### config.mk
export PLATFORM = ihp-sg13g2
export DESIGN_NAME = clause_data
export DESIGN_NICKNAME = d
export VERILOG_FILES = /design/src/rtl/clause_data_pkg.sv /design/src/rtl/slot_capture_reg.sv /design/src/rtl/clause_data.sv
export SDC_FILE = /design/constraint.sdc
export NUM_CORES = 1
export LEC_CHECK = 0
export ABC_CLOCK_PERIOD_IN_PS = 1600
export BUFFER_PORTS_ARGS = -buffer_cell sg13g2_buf_4
export CAP_MARGIN = 0
export CORE_AREA = 24 24 243 246
export DETAILED_ROUTE_END_ITERATION = 8
export DIE_AREA = 0 0 267 270
export MAX_ROUTING_LAYER = Metal4
export PLACE_DENSITY = 0.72
export SLEW_MARGIN = 15
export SYNTH_ARGS = -nofsm -noshare
export SYNTH_HDL_FRONTEND = slang
export SYNTH_SLANG_ARGS = --single-unit
### constraint.sdc
create_clock -name clk -period 1.6 [get_ports clk]
set_input_delay 0.32 -clock clk [delete_from_list [all_inputs] [get_ports clk]]
set_output_delay 0.32 -clock clk [all_outputs]
set_load 0.01 [all_outputs]
### src/rtl/clause_data_pkg.sv
// rtl/clause_data_pkg.sv - literal encodings and state-word field offsets for clause_data
package clause_data_pkg;

    localparam logic [1:0] LIT_NONE = 2'b00;
    localparam logic [1:0] LIT_NEG  = 2'b01;
    localparam logic [1:0] LIT_POS  = 2'b10;
    localparam logic [1:0] LIT_BAD  = 2'b11;

    localparam int VS_LEVEL_LSB      = 0;
    localparam int VS_VALUE_BITS     = 2;
    localparam int VS_VALUE_OUT_BITS = 3;

    localparam int LS_HAS_BKT_BIT = 0;
    localparam int LS_DCD_BIN_LSB = 1;

    // Var-state fields sit above the level field, so their offsets follow WIDTH_LVL.
    function automatic int vs_implied_bit(input int width_lvl);
        return width_lvl;
    endfunction

    function automatic int vs_value_lsb(input int width_lvl);
        return width_lvl + 1;
    endfunction

endpackage

### src/rtl/slot_capture_reg.sv
// rtl/slot_capture_reg.sv - per-slot strobe-enabled register array with capture pulse
module slot_capture_reg #(
    parameter int NUM_SLOTS = 8,
    parameter int WIDTH     = 19
) (
    input  logic                       clk,
    input  logic                       rst,
    input  logic [NUM_SLOTS-1:0]       wr,
    input  logic [NUM_SLOTS*WIDTH-1:0] data,
    output logic [NUM_SLOTS*WIDTH-1:0] q,
    output logic                       upd
);

    for (genvar k = 0; k < NUM_SLOTS; k++) begin : g_slot
        always_ff @(posedge clk or negedge rst) begin
            if (!rst) begin
                q[k*WIDTH +: WIDTH] <= '0;
            end else if (wr[k]) begin
                q[k*WIDTH +: WIDTH] <= data[k*WIDTH +: WIDTH];
            end
        end
    end

    always_ff @(posedge clk or negedge rst) begin
        if (!rst) begin
            upd <= 1'b0;
        end else begin
            upd <= |wr;
        end
    end

endmodule

### src/rtl/clause_data.sv
// rtl/clause_data.sv - passive capture and decode of clause, var-state and lvl-state load buses
module clause_data
    import clause_data_pkg::*;
#(
    parameter int NUM_CLAUSES_A_BIN = 8,
    parameter int NUM_VARS_A_BIN    = 8,
    parameter int NUM_LVLS_A_BIN    = 8,
    parameter int WIDTH_LVL         = 16,
    parameter int WIDTH_BIN_ID      = 10,
    parameter int WIDTH_VAR_STATES  = 19,
    parameter int WIDTH_LVL_STATES  = 11
) (
    input  logic                                       clk,
    input  logic                                       rst,
    input  logic [NUM_CLAUSES_A_BIN-1:0]               wr_carray_i,
    input  logic [2*NUM_VARS_A_BIN-1:0]                clause_i,
    input  logic [NUM_VARS_A_BIN-1:0]                  wr_var_states_i,
    input  logic [WIDTH_VAR_STATES*NUM_VARS_A_BIN-1:0] var_states_i,
    input  logic [NUM_LVLS_A_BIN-1:0]                  wr_lvl_states_i,
    input  logic [WIDTH_LVL_STATES*NUM_LVLS_A_BIN-1:0] lvl_states_i,
    output logic [NUM_CLAUSES_A_BIN-1:0]               clause_slot_o,
    output logic [NUM_VARS_A_BIN-1:0]                  lit_pos_o,
    output logic [NUM_VARS_A_BIN-1:0]                  lit_neg_o,
    output logic [3:0]                                 lit_cnt_o,
    output logic                                       lit_err_o,
    output logic                                       clause_upd_o,
    output logic [3*NUM_VARS_A_BIN-1:0]                vs_value_o,
    output logic [NUM_VARS_A_BIN-1:0]                  vs_implied_o,
    output logic [WIDTH_LVL*NUM_VARS_A_BIN-1:0]        vs_level_o,
    output logic                                       vs_upd_o,
    output logic [WIDTH_BIN_ID*NUM_LVLS_A_BIN-1:0]     ls_dcd_bin_o,
    output logic [NUM_LVLS_A_BIN-1:0]                  ls_has_bkt_o,
    output logic                                       ls_upd_o
);

    localparam int VS_IMPLIED = vs_implied_bit(WIDTH_LVL);
    localparam int VS_VAL_LSB = vs_value_lsb(WIDTH_LVL);

    logic [2*NUM_VARS_A_BIN-1:0]                clause_q;
    logic [WIDTH_VAR_STATES*NUM_VARS_A_BIN-1:0] vs_q;
    logic [WIDTH_LVL_STATES*NUM_LVLS_A_BIN-1:0] ls_q;

    always_ff @(posedge clk or negedge rst) begin
        if (!rst) begin
            clause_q      <= '0;
            clause_slot_o <= '0;
            clause_upd_o  <= 1'b0;
        end else begin
            clause_upd_o <= |wr_carray_i;
            if (|wr_carray_i) begin
                clause_q      <= clause_i;
                clause_slot_o <= wr_carray_i;
            end
        end
    end

    // An invalid pair flags the clause but contributes to neither mask nor count.
    always_comb begin
        lit_pos_o = '0;
        lit_neg_o = '0;
        lit_err_o = 1'b0;
        lit_cnt_o = 4'd0;
        for (int k = 0; k < NUM_VARS_A_BIN; k++) begin
            case (clause_q[2*k +: 2])
                LIT_POS: begin
                    lit_pos_o[k] = 1'b1;
                    lit_cnt_o    = lit_cnt_o + 4'd1;
                end
                LIT_NEG: begin
                    lit_neg_o[k] = 1'b1;
                    lit_cnt_o    = lit_cnt_o + 4'd1;
                end
                LIT_BAD: lit_err_o = 1'b1;
                default: ;
            endcase
        end
    end

    slot_capture_reg #(
        .NUM_SLOTS (NUM_VARS_A_BIN),
        .WIDTH     (WIDTH_VAR_STATES)
    ) u_vs_reg (
        .clk  (clk),
        .rst  (rst),
        .wr   (wr_var_states_i),
        .data (var_states_i),
        .q    (vs_q),
        .upd  (vs_upd_o)
    );

    slot_capture_reg #(
        .NUM_SLOTS (NUM_LVLS_A_BIN),
        .WIDTH     (WIDTH_LVL_STATES)
    ) u_ls_reg (
        .clk  (clk),
        .rst  (rst),
        .wr   (wr_lvl_states_i),
        .data (lvl_states_i),
        .q    (ls_q),
        .upd  (ls_upd_o)
    );

    for (genvar k = 0; k < NUM_VARS_A_BIN; k++) begin : g_vs
        localparam int B = k * WIDTH_VAR_STATES;
        assign vs_value_o[VS_VALUE_OUT_BITS*k +: VS_VALUE_OUT_BITS] =
            {1'b0, vs_q[B + VS_VAL_LSB +: VS_VALUE_BITS]};
        assign vs_implied_o[k] = vs_q[B + VS_IMPLIED];
        assign vs_level_o[WIDTH_LVL*k +: WIDTH_LVL] = vs_q[B + VS_LEVEL_LSB +: WIDTH_LVL];
    end

    for (genvar k = 0; k < NUM_LVLS_A_BIN; k++) begin : g_ls
        localparam int B = k * WIDTH_LVL_STATES;
        assign ls_has_bkt_o[k] = ls_q[B + LS_HAS_BKT_BIT];
        assign ls_dcd_bin_o[WIDTH_BIN_ID*k +: WIDTH_BIN_ID] = ls_q[B + LS_DCD_BIN_LSB +: WIDTH_BIN_ID];
    end

endmodule

# After elaboration in Yosys (flattened, before gate mapping)
# Cells that the tools add are included.
[classes] addsub=7 n_eq_ne=24 muxes=32 reduce_logical=11
[op_table] op="$eq A2 B2 Y1 const B" n=16
[op_table] op="$add A4 B1 Y4 const B" n=7
[op_table] op="$mux W4" n=7
[op_table] op="$mux W1" n=25
[op_table] op="$reduce_or A8 Y1" n=3
[op_table] op="$eq A2 B1 Y1 const B" n=8
[op_table] op="$reduce_or A2 Y1" n=8
[totals] reg_bits=267 inputBits=282 output_inout_bits=280 elab_cells=95

# Depth between registers and ports, before layout
[depth] ltp_word=17 ltp_mapped=7 mapped_depth_nobuf=7

# By module
# From an unflattened synthesis, not the netlist that was laid out.
[unflattened] hier_cells=651 hier_area_um2=19651.5
[modules_own_cells] module="slot_capture_reg at u_vs_reg" instances=1 cells_each=324 area_each_um2=10755.8 seq_area_each_um2=7495.3
[modules_own_cells] module="slot_capture_reg at u_ls_reg" instances=1 cells_each=188 area_each_um2=6374.0 seq_area_each_um2=4360.0
[modules_own_cells] module="clause_data" instances=1 cells_each=139 area_each_um2=2521.8 seq_area_each_um2=1224.7

# Worst setup path after synthesis
# Ideal clock, no wire load.
[synth_timing] path_type="register to output" startpoint="reg clause_q[3]" endpoint="out lit_cnt_o[2]" arrival_time_ns=1.192 t_required_ns=1.280 slack_ns=0.088 path_stages_with_launch=8 path_buffers=0 cell_sequence="dfrbpq_1 xnor2_1 xnor2_1 xor2_1 xnor2_1 nor2b_2 and4_2 a21oi_2"
[synth_between] elab_chain_len=15 word_cells_on_any_way=16 classes_between="add/sub (6); eq/ne (2); mux (7); reduce/logical (1)"
[synth_lines] element="start, declared" line_no="clause_data.sv:39" source="logic [2*NUM_VARS_A_BIN-1:0] clause_q;"
[synth_lines] element="start signal, assigned" line_no="clause_data.sv:51" source="clause_q <= clause_i;"
[synth_lines] element="$eq A2 B1 Y1 / $eq A2 B2 Y1 (equally long branches)" line_no="clause_data.sv:64" source="case (clause_q[2*k +: 2])"
[synth_lines] element="$reduce_or A2 Y1 (no line) *"
[synth_lines] element="$mux W4 *"
[synth_lines] element="$add A4 B1 Y4" line_no="clause_data.sv:67, clause_data.sv:71"
[synth_lines] element="$mux W4 *"
[synth_lines] element="$add A4 B1 Y4" line_no="clause_data.sv:67, clause_data.sv:71"
[synth_lines] element="$mux W4 *"
[synth_lines] element="$add A4 B1 Y4" line_no="clause_data.sv:67, clause_data.sv:71"
[synth_lines] element="$mux W4 *"
[synth_lines] element="$add A4 B1 Y4" line_no="clause_data.sv:67, clause_data.sv:71"
[synth_lines] element="$mux W4 *"
[synth_lines] element="$add A4 B1 Y4" line_no="clause_data.sv:67, clause_data.sv:71"
[synth_lines] element="$mux W4 *"
[synth_lines] element="$add A4 B1 Y4" line_no="clause_data.sv:67, clause_data.sv:71"
[synth_lines] element="$mux W4 *"
[synth_lines] element="end, declared" line_no="clause_data.sv:24" source="output logic [3:0] lit_cnt_o,"
# Every way passes the cells marked *; elsewhere a longest branch is shown, timed or not.

# Worst setup path in the final report
[layout_timing] startpoint="reg clause_q[6]" endpoint="out lit_cnt_o[2]"
[layout_between] elab_chain_len=11 word_cells_on_any_way=12 classes_between="add/sub (4); eq/ne (2); mux (5); reduce/logical (1)"
[layout_lines] element="$eq A2 B1 Y1 / $eq A2 B2 Y1 (equally long branches)" line_no="clause_data.sv:64"
[layout_lines] element="$reduce_or A2 Y1 (no line) *"
[layout_lines] element="$mux W4 *"
[layout_lines] element="$add A4 B1 Y4" line_no="clause_data.sv:67, clause_data.sv:71"
[layout_lines] element="$mux W4 *"
[layout_lines] element="$add A4 B1 Y4" line_no="clause_data.sv:67, clause_data.sv:71"
[layout_lines] element="$mux W4 *"
[layout_lines] element="$add A4 B1 Y4" line_no="clause_data.sv:67, clause_data.sv:71"
[layout_lines] element="$mux W4 *"
[layout_lines] element="$add A4 B1 Y4" line_no="clause_data.sv:67, clause_data.sv:71"
[layout_lines] element="$mux W4 *"
# Marks and branches as above.

==> results by group <==
Detailed routing
  • Routed WL per cell: just over 40 um
  • DRT antenna net count: 0
  • Starting DRT DRC Count: 232
  • Detailed Routing Iterations Pass 1: 4
  • # DRC: 0
  • DRT Wirelength: 55.7 mm
  • Post-DR vias/cell: around 5.5
  • Total number of vias: 7344

Power
  • Power Dens Cells: between 600 and 700 mW/mm2
  • Highest ir drop seen on vdd: about 12 mV
  • Int Power: between 15 and 20 mW
  • Switching part of the total: 17.0%
  • Tot Pwr: 18.3 mW
  • Pleak: ~1500 nW
  • Clock power frac: between 30 and 40%
  • Combinational fraction of design power: between 10% and 20%
  • Sequential share of power: between 50% and 60%
  • Switching pwr: between 3 and 4 mW

Timing
  • Max-fanout violation count: 0
  • Crit path time final: between 1500 and 2000 ps
  • Worst slew pin tran: approximately 300 ps
  • Skew final: 0 ps
  • Max-slew violations: 0
  • Worst Slack Setup Final: -338 ps
  • Setup Viol. Count Final: 4
  • Setup TNS: -1130 ps
  • Max-slew headroom: between 80% and 90%
  • Fin. Hold Viols: 0
  • Period utilisation layout: 121%
  • Min Hold Slack: between 150 and 200 ps
  • RSZ-0062 raised after global routing: true
  • Fmax: ~0.52 GHz

Clock network
  • CTS H-tree lvls: 3
  • Clock root buffer master: buf_8
  • TritonCTS sink count: between 200 and 300
  • Clock transition at path regs: 30 ps
  • Total CTS buffers: 43
  • CTS Buffer Depth: 3
  • TritonCTS clock tree: done
  • Worst-Skew Late Latency: approximately 300 ps

Global routing
  • Initial antenna violation count: 0
  • Pin count of the biggest net entering global routing: 9
  • Via count of the first global-routing pass: around 8600
  • Total gr overflow: 0
  • GRT Overall Usage: a little over an eighth
  • First-pass GRT wire length: a little under 80 mm

Synth
  • Top-area cell type share of the netlist area: roughly 69%
  • Synth unique cells: 26
  • Synth area leader: dfrbpq_1
  • Mapped Area: around 0.019 mm2
  • Register bit total from synthesis: around 270
  • Syn Inst Count: between 600 and 700
  • Mapped Avg Cell Area: roughly 30 um2
  • Top cells by area, synth: dfrbpq_1 (69%), mux2_1 (25%), buf_1 (1.3%), xnor2_1 (1.1%), nor2b_1 (0.77%)
  • Synth Warn #: 1
  • Sequential fraction of the synthesis area: 69.3%

Layout
  • Nets: 1618
  • Fin area: just under 0.03 mm2
  • Fraction of layout cells with a size suffix above 1: roughly 47%
  • Synth-to-Final Area Change: 58.0%
  • Diode count: 0

Setup path
  • Worst Setup Start Kind: flip-flop
  • Critical Path End: lit_cnt_o[2]
  • Crit-path max FO: 5
  • Crit Path Category: reg -> out
  • Cell at the slowest stage of the critical path: dfrbpq_1
  • Flop-to-flop setup slack: approximately 1100 ps
  • Worst path required time: about 1300 ps
  • CP Launch Point: clause_q[6]
  • RR Startpoint: clause_q[4]
  • Reg-to-reg endpoint: clause_q[4]
  • Data arrival, critical path: 1620 ps
  • R2R depth: 2
  • Crit path cell chain: xnor2_1 -> buf_1 -> buf_1 -> nor3_2 -> a221oi_1 -> o21ai_1 -> buf_2 -> and4_2 -> a21oi_2 -> buf_8
  • Largest stage delay, worst path: roughly 180 ps
  • Endpoint type of the worst setup path: output pin
  • Most frequent CP cell: buf_1

Floorplan
  • Site row count: 58
  • Die Height: roughly 270 um
  • Tapcell count: 0
  • Io pins: around 560
  • Die Wd: roughly 270 um
  • Die ar.: 0.0721 mm2
  • CORE AREA: approximately 0.048 mm2
  • Initial Utilization: 39.3%

Job
  • Max cap viols: 0

Run status
  • Failing checks: setup timing
  • Status: finished, violations left

Placement
  • GP Congestion: 0.854
  • Post-Place Cell Area: 0.0276 mm2
  • Worst slack at placement: -42.9 ps
  • Port bufs: about 550
  • Final HPWL DP: ~48 mm

Hold path
  • Tightest Hold Check Type: in -> reg
==> cells in the final DEF, fill, tap and decap left out, drive strengths merged, types with 2 or more instances in the layout <==
| cell | instances |
|---|---|
| nand2 | 8 |
| nor2b | 17 |
| xor2 | 2 |
| dfrbpq | 267 |
| o21ai | 3 |
| mux2 | 256 |
| nor2 | 7 |
| or2 | 2 |
| a21o | 8 |
| tielo | 8 |
| xnor2 | 14 |
| a221oi | 2 |
| and2 | 3 |
| nor4 | 6 |
| a22oi | 4 |
| buf | 727 |
==> how the worst min path moves through the flow <==
stage	cells past startpoint	start	endpoint	slack (ps)
detailed placement	1	clause_slot_o[3]	clause_slot_o[3]	310
global route	2	wr_carray_i[7]	clause_slot_o[7]	160
global placement	1	clause_slot_o[7]	clause_slot_o[7]	310
finish	2	wr_carray_i[3]	clause_slot_o[3]	190
floorplan	1	clause_slot_o[0]	clause_slot_o[0]	320
CTS	2	wr_carray_i[0]	clause_slot_o[0]	160
==> repair_timing <==
action | in CTS | in global routing
pin swaps | 10 | 11
setup buffers | 10 | 5
hold buffers | 0 | 0
endpoints found under the setup margin | 4 | 4
resized for setup | 1 | 11
hold endpoints to repair | 0 | 0
==> cell families after synthesis <==
family | share of synthesized area, %
DFF | 69.3
muxes | 24.6
and+or+nand+nor | 2.34
buffers and inverters | 1.35
AOI/OAI and AO/OA | 1.14
xor gates and xnor gates | 1.23
other | 0.0385
==> per-layer routing <==
layer	vias to the layer above	global-route usage, %	wire [um]
Metal1	3886	-	-
Metal2	3436	21.2	27100
Metal3	22	18.3	28400
Metal4	0	0.114	239
Metal5	-	-	0
==> through the flow <==
step	utilization [%]	std cells
5_1_grt	62.1	1341
3_3_place_gp	57.5	1277
6_report	62.1	1341
2_1_floorplan	-	648
3_5_place_dp	57.5	1277
4_1_cts	62.0	1337
==> final cells by class <==
cell class / instances / area [um2]
clock buffer: 50 / 2070
sequential: 267 / 13100
fill: 2190 / 18200
tie: 8 / 58.1
multi-input combinational: 338 / 5560
timing repair buffer: 677 / 9040
inverter: 1 / 7.26
==> synthesized netlist by cell type <==
master and number:
xor2_1 2, xnor2_1 14, a22oi_1 4, nor2_1 6, nor3_1 1, or2_2 1
a21o_1 8, and3_1 1, or2_1 1, nor2_2 1, and2_1 3, mux2_1 256
nand4_1 1, and4_2 1, inv_2 1, buf_1 34, nor2b_1 16, nor4_1 6
nor2b_2 1, dfrbpq_1 267, a21oi_2 1, nand2_1 8, tielo 1, o21ai_1 3
nand3_1 1, a221oi_1 2
==> power groups by stage <==
stage	clock network, mW	logic [mW]	registers, mW
after global placement	0	2.30	9.84
after floorplan	0	0.628	9.92
after global routing	6.39	2.49	9.85
after CTS	6.17	2.34	9.80
final	6.10	2.35	9.80
after detailed placement	0	2.32	9.85
==> flip-flops by register name (all words and copies together), names as in the netlist <==
| register | flops |
|---|---|
| u_vs_reg.q | 152 |
| u_ls_reg.upd | 1 |
| clause_upd_o | 1 |
| u_ls_reg.q | 88 |
| u_vs_reg.upd | 1 |
| clause_q | 16 |
| clause_slot_o | 8 |
==> critical path, delay by kind of cell (launching register included) <==
kind                      cells  cell delay, ps
AOI/OAI and AO/OA             3             280
and+or+nand+nor               2             300
DFF                           1             180
xor gates and xnor gates      1             160
buffers and inverters         4             410
No activity file was read; power rests on OpenSTA's default activity.
